==> src/rtl/traffic_light_fsm.sv <==
// Traffic light sequencer: selects the phase interval from the time-parameter store,
// counts it down on 1 Hz ticks and drives the main/side/walk lamps.
module traffic_light_fsm #(
  parameter int unsigned TIMER_W  = 4,
  parameter logic [1:0]  INT_BASE = 2'b00,
  parameter logic [1:0]  INT_EXT  = 2'b01,
  parameter logic [1:0]  INT_YEL  = 2'b10
) (
  input  logic               clock,
  input  logic               reset_n,
  input  logic               one_hz_enable,
  input  logic               sensor_sync,
  input  logic               walk_request,
  input  logic               prog_sync,
  input  logic [TIMER_W-1:0] value,
  output logic [1:0]         interval,
  output logic [2:0]         main_lights,
  output logic [2:0]         side_lights,
  output logic               walk_lamp,
  output logic [TIMER_W-1:0] timer_count
);

  localparam logic [2:0] LAMP_R = 3'b100;
  localparam logic [2:0] LAMP_Y = 3'b010;
  localparam logic [2:0] LAMP_G = 3'b001;

  typedef enum logic [2:0] {
    S_MG1  = 3'd0,
    S_MG2  = 3'd1,
    S_MY   = 3'd2,
    S_WALK = 3'd3,
    S_SG   = 3'd4,
    S_SGX  = 3'd5,
    S_SY   = 3'd6
  } state_e;

  typedef struct packed {
    logic [1:0] intv;
    logic [2:0] main;
    logic [2:0] side;
    logic       walk;
  } lamp_t;

  localparam lamp_t RESET_OUT = '{intv: INT_BASE, main: LAMP_G, side: LAMP_R, walk: 1'b0};

  state_e               state_q, state_d, state_nxt;
  logic                 load_pending_q, load_pending_d;
  logic                 walk_pending_q, walk_pending_d;
  logic [TIMER_W-1:0]   timer_q, timer_d;
  lamp_t                out_q, out_d;

  // Lamp and interval decode for a state being entered; MG2 picks its interval from the sensor.
  function automatic lamp_t decode(input state_e s, input logic sensor);
    lamp_t o;
    o = RESET_OUT;
    case (s)
      S_MG1:   o = '{intv: INT_BASE, main: LAMP_G, side: LAMP_R, walk: 1'b0};
      S_MG2:   o = '{intv: (sensor ? INT_EXT : INT_BASE), main: LAMP_G, side: LAMP_R, walk: 1'b0};
      S_MY:    o = '{intv: INT_YEL,  main: LAMP_Y, side: LAMP_R, walk: 1'b0};
      S_WALK:  o = '{intv: INT_EXT,  main: LAMP_R, side: LAMP_R, walk: 1'b1};
      S_SG:    o = '{intv: INT_BASE, main: LAMP_R, side: LAMP_G, walk: 1'b0};
      S_SGX:   o = '{intv: INT_EXT,  main: LAMP_R, side: LAMP_G, walk: 1'b0};
      S_SY:    o = '{intv: INT_YEL,  main: LAMP_R, side: LAMP_Y, walk: 1'b0};
      default: o = RESET_OUT;
    endcase
    return o;
  endfunction

  always_ff @(posedge clock or negedge reset_n) begin
    if (!reset_n) begin
      state_q        <= S_MG1;
      load_pending_q <= 1'b1;
      walk_pending_q <= 1'b0;
      timer_q        <= '0;
      out_q          <= RESET_OUT;
    end else begin
      state_q        <= state_d;
      load_pending_q <= load_pending_d;
      walk_pending_q <= walk_pending_d;
      timer_q        <= timer_d;
      out_q          <= out_d;
    end
  end

  always_comb begin
    state_d        = state_q;
    load_pending_d = load_pending_q;
    walk_pending_d = walk_pending_q | walk_request;
    timer_d        = timer_q;
    out_d          = out_q;
    state_nxt      = state_q;

    case (state_q)
      S_MG1:   state_nxt = S_MG2;
      S_MG2:   state_nxt = S_MY;
      S_MY:    state_nxt = walk_pending_q ? S_WALK : S_SG;
      S_WALK:  state_nxt = S_SG;
      S_SG:    state_nxt = sensor_sync ? S_SGX : S_SY;
      S_SGX:   state_nxt = S_SY;
      S_SY:    state_nxt = S_MG1;
      default: state_nxt = S_MG1;
    endcase

    if (prog_sync) begin
      state_d        = S_MG1;
      load_pending_d = 1'b1;
      timer_d        = '0;
      out_d          = RESET_OUT;
    end else if (load_pending_q) begin
      // A zero duration still gives one tick so the phase cannot stall or underflow.
      timer_d        = (value == '0) ? TIMER_W'(1) : value;
      load_pending_d = 1'b0;
    end else if (one_hz_enable && (timer_q != '0)) begin
      if (timer_q == TIMER_W'(1)) begin
        state_d        = state_nxt;
        load_pending_d = 1'b1;
        timer_d        = '0;
        out_d          = decode(state_nxt, sensor_sync);
        if ((state_nxt == S_WALK) && !walk_request) begin
          walk_pending_d = 1'b0;
        end
      end else begin
        timer_d = timer_q - TIMER_W'(1);
      end
    end
  end

  assign interval    = out_q.intv;
  assign main_lights = out_q.main;
  assign side_lights = out_q.side;
  assign walk_lamp   = out_q.walk;
  assign timer_count = timer_q;

  a_one_lamp_per_street: assert property (@(posedge clock) disable iff (!reset_n)
    $onehot(main_lights) && $onehot(side_lights));

  a_no_conflicting_green: assert property (@(posedge clock) disable iff (!reset_n)
    (main_lights == LAMP_R) || (side_lights == LAMP_R));

endmodule

==> config.mk <==
export PLATFORM = asap7
export DESIGN_NAME = traffic_light_fsm
export DESIGN_NICKNAME = d
export VERILOG_FILES = /design/src/rtl/traffic_light_fsm.sv
export SDC_FILE = /design/constraint.sdc
export NUM_CORES = 1
export LEC_CHECK = 0
export ABC_AREA = 1
export BUFFER_PORTS_ARGS = -buffer_cell BUFx2_ASAP7_75t_R
export CORE_MARGIN = 0.75
export CORE_UTILIZATION = 45
export CORNER = TC
export CTS_CLUSTER_SIZE = 30
export DETAILED_ROUTE_END_ITERATION = 8
export GPL_TIMING_DRIVEN = 0
export PLACE_DENSITY_LB_ADDON = 0.08
export SYNTH_ARGS = -nofsm -noshare
export SYNTH_HDL_FRONTEND = slang
export SYNTH_SLANG_ARGS = --single-unit
==> constraint.sdc <==
# times in ps, capacitances in fF
create_clock -name clock -period 290 [get_ports clock]
set_clock_uncertainty 15 [all_clocks]
set_input_delay 58 -clock clock [delete_from_list [all_inputs] [get_ports clock]]
set_output_delay 58 -clock clock [all_outputs]
set_load 5 [all_outputs]
### After elaboration in Yosys (flattened, before gate mapping)

Index checks and enable logic that the tools add are counted.

* output and inout bits: 13
* bits of input ports: 10
* word-level logic and storage cells: 60
* register bits: 18

* muxes and demuxes: 27
* equality and inequality tests: 13
* bitwise logic cells: 1
* $add $sub $neg: 1
* reductions and logical operators: 10

Operators with widths (number)
* case mux 9 bit (6 select lines): 1
* two-way mux 9 bit: 4
* two-way mux 4 bit: 5
* case mux 3 bit (6 select lines): 1
* equality test 3 bit, second input constant: 5
* two-way mux 3 bit: 5
* equality test 3 x 2 -> 1 bit, second input constant: 4
* two-way mux 1 bit: 10
* equality test 3 x 1 -> 1 bit, second input constant: 2
* equality test 4 x 1 -> 1 bit, second input constant: 1
* zero test 4 bit: 1
* nonzero test 2 bit: 2
* nonzero test 4 bit: 1
* subtractor 4 x 1 -> 4 bit, second input constant: 1
* zero test 3 bit: 1
* AND reduction 3 bit: 1
* nonzero test 3 bit: 1
* logical AND 1 bit: 2
* two-way mux 2 bit: 1
* != test 2 bit, second input constant: 1
* zero test 1 bit: 1
* OR 1 bit: 1

### Depth between registers and ports, before layout

Gate-level depths: netlist (run 1).

* word-level depth: 9
* gate-level depth with buffers: 7

### Worst setup path after synthesis (run 1)

No wires, ideal clock.

* kind: register to register
* from: register timer_q[0], in the netlist timer_count[0]
* to: register out_q, in the netlist main_lights[1]
* setup time: 27.6 ps
* setup slack: 51.5 ps
* buffers on the path: 0
* clock period less this slack: 238.5 ps
* arrival time: 195.8 ps
* stages on the path, launching flop included: 7
* cells stage by stage: DFFASRHQNx1 INVx5 NAND3x2 INVx2 AOI21x1 NAND2x1 OAI21x1

* word-level cells in the longest chain between the ends: 4

RTL lines
* start, declared: RTL line 49 `logic [TIMER_W-1:0] timer_q, timer_d;`
* start signal, assigned: RTL line 80 `timer_q <= timer_d;`
* nonzero test 4 bit: RTL line 113 `end else if (one_hz_enable && (timer_q != '0)) begin`
* logical AND 1 bit: RTL line 113
* nonzero test 2 bit (no source line)
* AND reduction 3 bit (no source line) *
* end signal, assigned: RTL line 81 `out_q <= out_d;`
* end, declared: RTL line 50 `lamp_t out_q, out_d;`

Mark *: on every way between the ends. The rest lies on a longest branch, timed or not.
A chain may end at the register's enable or synchronous reset.

### Final worst setup path (run 1)

* from: register timer_q[2], in the netlist timer_count[2]
* to: output port timer_count[2]

RTL lines
* end, declared: RTL line 20 `output logic [TIMER_W-1:0] timer_count`

No word-level cell between the ends.

==> flow_summary_export.csv, run 1 <==
group,metric,value,unit
floorplan,die_height,7.74,µm
placed_design,portBuffers,21,
yosys,yosysTopAreaCellShare,38.9,%
detailed_routing,wl_m2,110,µm
yosys,synth_area_leaders,"DFFASRHQNx1 (39%), OAI21x1 (13%), NAND2x1 (7.0%)",
global_routing,grt_use_total,6.23,%
sta,rsz0062_at_grt,"false",
critical_path,crit_path_end_kind,"primary output",
finish,final_common_cell,"BUFx2",
placed_design,placed_area,21.1,µm²
sta,finalSetupTns,0,ps
clock_tree,clock_sinks,18,
floorplan,ios,23,
critical_path,crit_chain,"INVx1, BUFx2",
sta,setup_viol,0,
global_routing,grt_overflow,0,
detailed_routing,wl_m4,17,µm
clock_tree,cts_buffers,3,
critical_path,slowest_stage,"DFFASRHQNx1",
finish,most-common-layout-cells,"BUFx2 (24), INVx1 (19), OAI21x1 (19)",
global_routing,grt_pass1_wl,463,µm
critical_path,max_stage_delay,87,ps
sta,timing.fmax,3680,MHz
critical_path,critPathBufInv,2,
global_routing,busiest_layer,"M2",
placed_design,place.gp.congestion,0.515,
floorplan,num_rows,22,
clock_tree,postCtsSetupBuffers,0,
yosys,syn_area_per_cell,0.145,µm²
critical_path,r2r_cells,5,
finish,drive_gt1_share,30.7,%
clock_tree,post_cts_resize_count,0,
finish,area_growth,22.5,%
yosys,synth_cell_types,29,
clock_tree,cts_tree,"done",
detailed_routing,dr.pass1.iters,2,
sta,relSlewSlack,73.3,%
global_routing,grt_max_degree,19,
sta,hold_viol_final,0,
floorplan,die-area,59.9,µm²
detailed_routing,vias,1111,
detailed_routing,route.m3.wl,136,µm
finish,nets,174,
critical_path,worstPathRequired,217,ps
critical_path,critPathArrivalTime,199,ps
clock_tree,cts_root_buffer,"BUFx2",
critical_path,worst-path-max-fanout,4,
critical_path,timing.rr.start,"timer_count[2]",
yosys,synthCells,121,
clock_tree,path_clk_slew,32,ps
finish,design_area,21.5,µm²
floorplan,core,36.9,µm²
clock_tree,cts-hold-fix-buffers,0,
sta,drv_slew,0,
detailed_routing,wl_per_cell,1.33,µm
job,cap_viol_max_count,0,
sta,period_minus_slack,272,ps
sta,fin_crit_sh,93.7,%
global_routing,use_m2,14.0,%
global_routing,use_m3,12.4,%
pwr,p_per_area,7070,mW/mm²
pwr,peakVddDrop,2.45,mV
yosys,ys_seq_area_share,38.9,%
critical_path,reg2reg_to,"main_lights[1]",
sta,holdWs,1.23,ps
global_routing,m4_usage,1.64,%
detailed_routing,wirelength,276,µm
yosys,synth.cell_area,17.5,µm²
sta,worst_pin_slew,85.3,ps
finish,n_antenna_cell,0,
finish,post-route-util,58.2,%
critical_path,ff2ff_setup_slack,39,ps
clock_tree,ctsHtreeMaxLevel,1,
floorplan,die_w,7.74,µm
worst_hold_path,min_path_type,"primary input to async pin",
global_routing,grt_pass1_vias,1092,
critical_path,criticalPathCategory,"flop to primary output",
detailed_routing,drc,0,
yosys,yosysTopAreaCell,"DFFASRHQNx1",
detailed_routing,drtIter0Drc,7,
critical_path,cp-start-kind,"flop",
clock_tree,cts_buffer_depth,2,
pwr,p_leak,16.2,nW
yosys,ys_warn_count,1,
detailed_routing,viasPerCell,5.37,
detailed_routing,ant_nets,0,
yosys,ys_seq_elements,18,
clock_tree,clock_latency,45,ps
run_status,status,"completed",
critical_path,critPathTopFamily,"flip-flops",
placed_design,hpwlAfterDp,228,µm
floorplan,initial_utilization,47.5,%
## worst register-to-register path: cells and delay by family, from the launching register on
family	cells	stage delay, ps
flops	1	87
buf+inv	1	17
compound gates	2	54
simple gates	2	61
## through the flow
step,setup WS (ps),cells,total power [mW]
6_report,18.4,207,0.152
5_1_grt,10.5,207,0.158
2_1_floorplan,51.5,138,0.0986
3_5_place_dp,37.5,203,0.109
3_3_place_gp,39.5,203,0.108
4_1_cts,16.3,207,0.154
## power by group
group / internal, mW / switching [mW] / total, mW
Combinational: 0.0188 / 0.0310 / 0.0498
Sequential: 0.0514 / 0.00545 / 0.0568
Clock: 0.0222 / 0.0231 / 0.0453
## worst max path at each step
stage                     cells past startpoint  slack [ps]      startpoint             end
after floorplan                               6          52  timer_count[0]  main_lights[1]
after global placement                        5          39  timer_count[2]  main_lights[1]
after detailed placement                      5          37  timer_count[2]  main_lights[1]
after CTS                                     2          16  timer_count[2]  timer_count[2]
after global routing                          2          10  timer_count[2]  timer_count[2]
final                                         2          18  timer_count[2]  timer_count[2]
## layout make-up
cell class	instances	area, µm²
Fill cell	194	15.4
Multi-Input combinational cell	74	8.63
Sequential cell	18	6.82
Timing Repair Buffer	21	1.53
Tap cell	44	1.28
Inverter	23	1.12
Buffer	5	0.904
Tie cell	18	0.787
Clock buffer	4	0.394
## registers in the layout (all words and copies together), names as in the netlist
| signal | flops |
|---|---|
| state_q | 3 |
| timer_count | 4 |
| walk_pending_q | 1 |
| interval | 2 |
| walk_lamp | 1 |
| load_pending_q | 1 |
| main_lights | 3 |
| side_lights | 3 |
## cell usage after synthesis, drive strengths merged
cell,number
BUF,5
OAI22,2
OR3,1
OR4,1
INV,23
TIEHI,1
DFFASRHQN,18
AO21,3
OA21,1
AND2,3
NAND3,6
XNOR2,1
AND3,1
XOR2,2
NAND2,18
OR2,1
AOI22,2
OAI21,19
NOR3,1
AOI21,3
NOR2,9
## kinds of logic (layout without fill, tap and decap cells)
family | after synthesis | in the layout | share of synthesized area (%)
AOI/OAI and AO/OA | 30 | 30 | 20.1
xor gates and xnor gates | 3 | 3 | 2.75
buffers and inverters | 28 | 53 | 11.6
DFF | 18 | 18 | 38.9
other | 1 | 18 | 0.250
and+or+nand+nor | 41 | 41 | 26.4
## per-layer routing
metal | share of wire [%] | vias to the layer above
M6 | 0 | 0
M2 | 40 | 603
M1 | - | 442
M7 | 0 | -
M3 | 49 | 48
M5 | 4.0 | 0
M4 | 6.2 | 18
No activity file was read; power rests on OpenSTA's default activity.
==> run 2: changes to the inputs <==
Settings changed: PLACE_DENSITY from default to 0.75, PLACE_DENSITY_LB_ADDON 0.08 to default.
==> run 2 against run 1 <==
  * Critical path depth unchanged
  * Flip-flop and latch count unchanged
  * Register-to-register slack about the same
  * First-iteration DRC count rose to 2.6 times the previous value
  * Sequential share of layout area unchanged
  * Power up 0.21%
  * Non-clock buffer count unchanged
  * Critical endpoint unchanged
  * Largest power group unchanged
==> flow_summary_export.csv, run 2 (same netlist as run 1, synthesis figures left out) <==
group,metric,value,unit
sta,fin_crit_sh,93.7,%
floorplan,die_height,7.74,µm
sta,period_minus_slack,272,ps
sta,setup_viol,0,
critical_path,worst-path-max-fanout,4,
detailed_routing,wl_per_cell,1.31,µm
placed_design,portBuffers,21,
floorplan,ios,23,
pwr,p_per_area,7090,mW/mm²
pwr,power,0.152,mW
critical_path,crit_chain,"INVx1, BUFx2",
clock_tree,ctsHtreeMaxLevel,1,
pwr,comb_power_share,32.8,%
global_routing,grt_use_total,6.22,%
critical_path,slowest_stage,"DFFASRHQNx1",
global_routing,use_m2,13.8,%
critical_path,critPathArrivalTime,199,ps
global_routing,grt_pass1_wl,469,µm
finish,nets,174,
pwr,p_clk_share,29.9,%
detailed_routing,ant_nets,0,
pwr,p_switching,0.0599,mW
job,cap_viol_max_count,0,
clock_tree,cts_buffers,3,
critical_path,reg2reg_to,"main_lights[1]",
detailed_routing,drc,0,
clock_tree,postCtsSetupBuffers,0,
detailed_routing,drtIter0Drc,18,
sta,worst_pin_slew,85.0,ps
sta,relSlewSlack,73.4,%
global_routing,m4_usage,1.64,%
clock_tree,cts_root_buffer,"BUFx2",
clock_tree,cts_tree,"done",
global_routing,grt_overflow,0,
run_status,status,"completed",
pwr,p_leak,16.2,nW
critical_path,ff2ff_setup_slack,39,ps
critical_path,criticalPathCategory,"flop to primary output",
sta,rsz0062_at_grt,"false",
worst_hold_path,min_path_type,"primary input to async pin",
finish,drive_gt1_share,30.7,%
pwr,internal_power,0.0923,mW
pwr,swShare,39.3,%
floorplan,num_rows,22,
clock_tree,clock_latency,45,ps
floorplan,die_w,7.74,µm
clock_tree,cts-hold-fix-buffers,0,
critical_path,cp-start-kind,"flop",
clock_tree,cts_buffer_depth,2,
placed_design,place.gp.congestion,0.515,
sta,hold_viol_final,0,
finish,area_growth,22.5,%
global_routing,use_m3,12.3,%
global_routing,grt_max_degree,19,
finish,multi_input_area,8.63,µm²
finish,n_antenna_cell,0,
critical_path,timing.rr.start,"timer_count[2]",
pwr,power_frac_seq,37.3,%
finish,fill_cells,199,
sta,timing.fmax,3680,MHz
critical_path,crit_path_end_kind,"primary output",
finish,seq_area,6.82,µm²
floorplan,initial_utilization,47.5,%
critical_path,worstPathRequired,217,ps
pwr,peakVddDrop,2.14,mV
detailed_routing,wirelength,271,µm
critical_path,r2r_cells,5,
global_routing,grt_pass1_vias,1091,
sta,drv_slew,0,
clock_tree,path_clk_slew,32,ps
placed_design,hpwlAfterDp,226,µm
finish,final_common_cell,"BUFx2",
global_routing,busiest_layer,"M2",
sta,finalSetupTns,0,ps
finish,largest_reg_flops,4,
detailed_routing,vias,1113,
floorplan,core,36.9,µm²
finish,most-common-layout-cells,"BUFx2 (24), INVx1 (19), OAI21x1 (19)",
floorplan,die-area,59.9,µm²
detailed_routing,viasPerCell,5.38,
clock_tree,post_cts_resize_count,0,
critical_path,max_stage_delay,86,ps
clock_tree,clock_sinks,18,
detailed_routing,dr.pass1.iters,2,
## run 2: cell counts in the layout (fill, tap and decap cells not counted)
Identical to the previous run, type by type.
## run 2: stage by stage
| step | cell area [µm²] | util (%) | instances | setup slack, ps | hold WS [ps] |
|---|---|---|---|---|---|
| after floorplan | 18.3 | - | 138 | 51.5 | 16.3 |
| after global placement | 21.1 | 57.2 | 203 | 40.9 | 41.8 |
| after detailed placement | 21.1 | 57.2 | 203 | 39.5 | 41.9 |
| after CTS | 21.5 | 58.2 | 207 | 17.5 | 2.13 |
| after global routing | 21.5 | 58.2 | 207 | 10.0 | 0.0818 |
| final | 21.5 | 58.2 | 207 | 18.3 | 0.659 |
## run 2: final cells by class
class | count | area share, %
Multi-Input combinational cell | 74 | 40.2
Sequential cell | 18 | 31.8
Timing Repair Buffer | 21 | 7.13
Tap cell | 44 | 5.97
Inverter | 23 | 5.23
Buffer | 5 | 4.21
Tie cell | 18 | 3.67
Clock buffer | 4 | 1.83
## run 2: power groups by stage
stage,clock network (mW),logic [mW],registers [mW]
floorplan,0,0.0407,0.0580
global placement,0,0.0493,0.0584
detailed placement,0,0.0502,0.0584
CTS,0.0459,0.0502,0.0567
global route,0.0487,0.0525,0.0570
finish,0.0455,0.0499,0.0567
## run 2: metal layers
metal / vias to the layer above / part of all wire, % / wire, µm
M7: - / 0 / 0
M6: 0 / 0 / 0
M5: 0 / 5.5 / 15
M4: 19 / 5.2 / 14
M3: 40 / 48 / 131
M2: 612 / 41 / 110
M1: 442 / - / -
## run 2: worst max-delay path, delay by kind of cell, from the launching register on
| family | cells | cell delay [ps] |
|---|---|---|
| buffers and inverters | 2 | 66 |
| flip-flops | 1 | 86 |
## run 2: how the worst max path moves through the flow
stage | startpoint | end | slack, ps | depth (start not counted)
global placement | timer_count[2] | main_lights[1] | 41 | 5
global route | timer_count[2] | timer_count[2] | 10 | 2
detailed placement | timer_count[0] | timer_count[1] | 40 | 4
finish | timer_count[2] | timer_count[2] | 18 | 2
floorplan | timer_count[0] | main_lights[1] | 52 | 6
CTS | timer_count[2] | timer_count[2] | 18 | 2
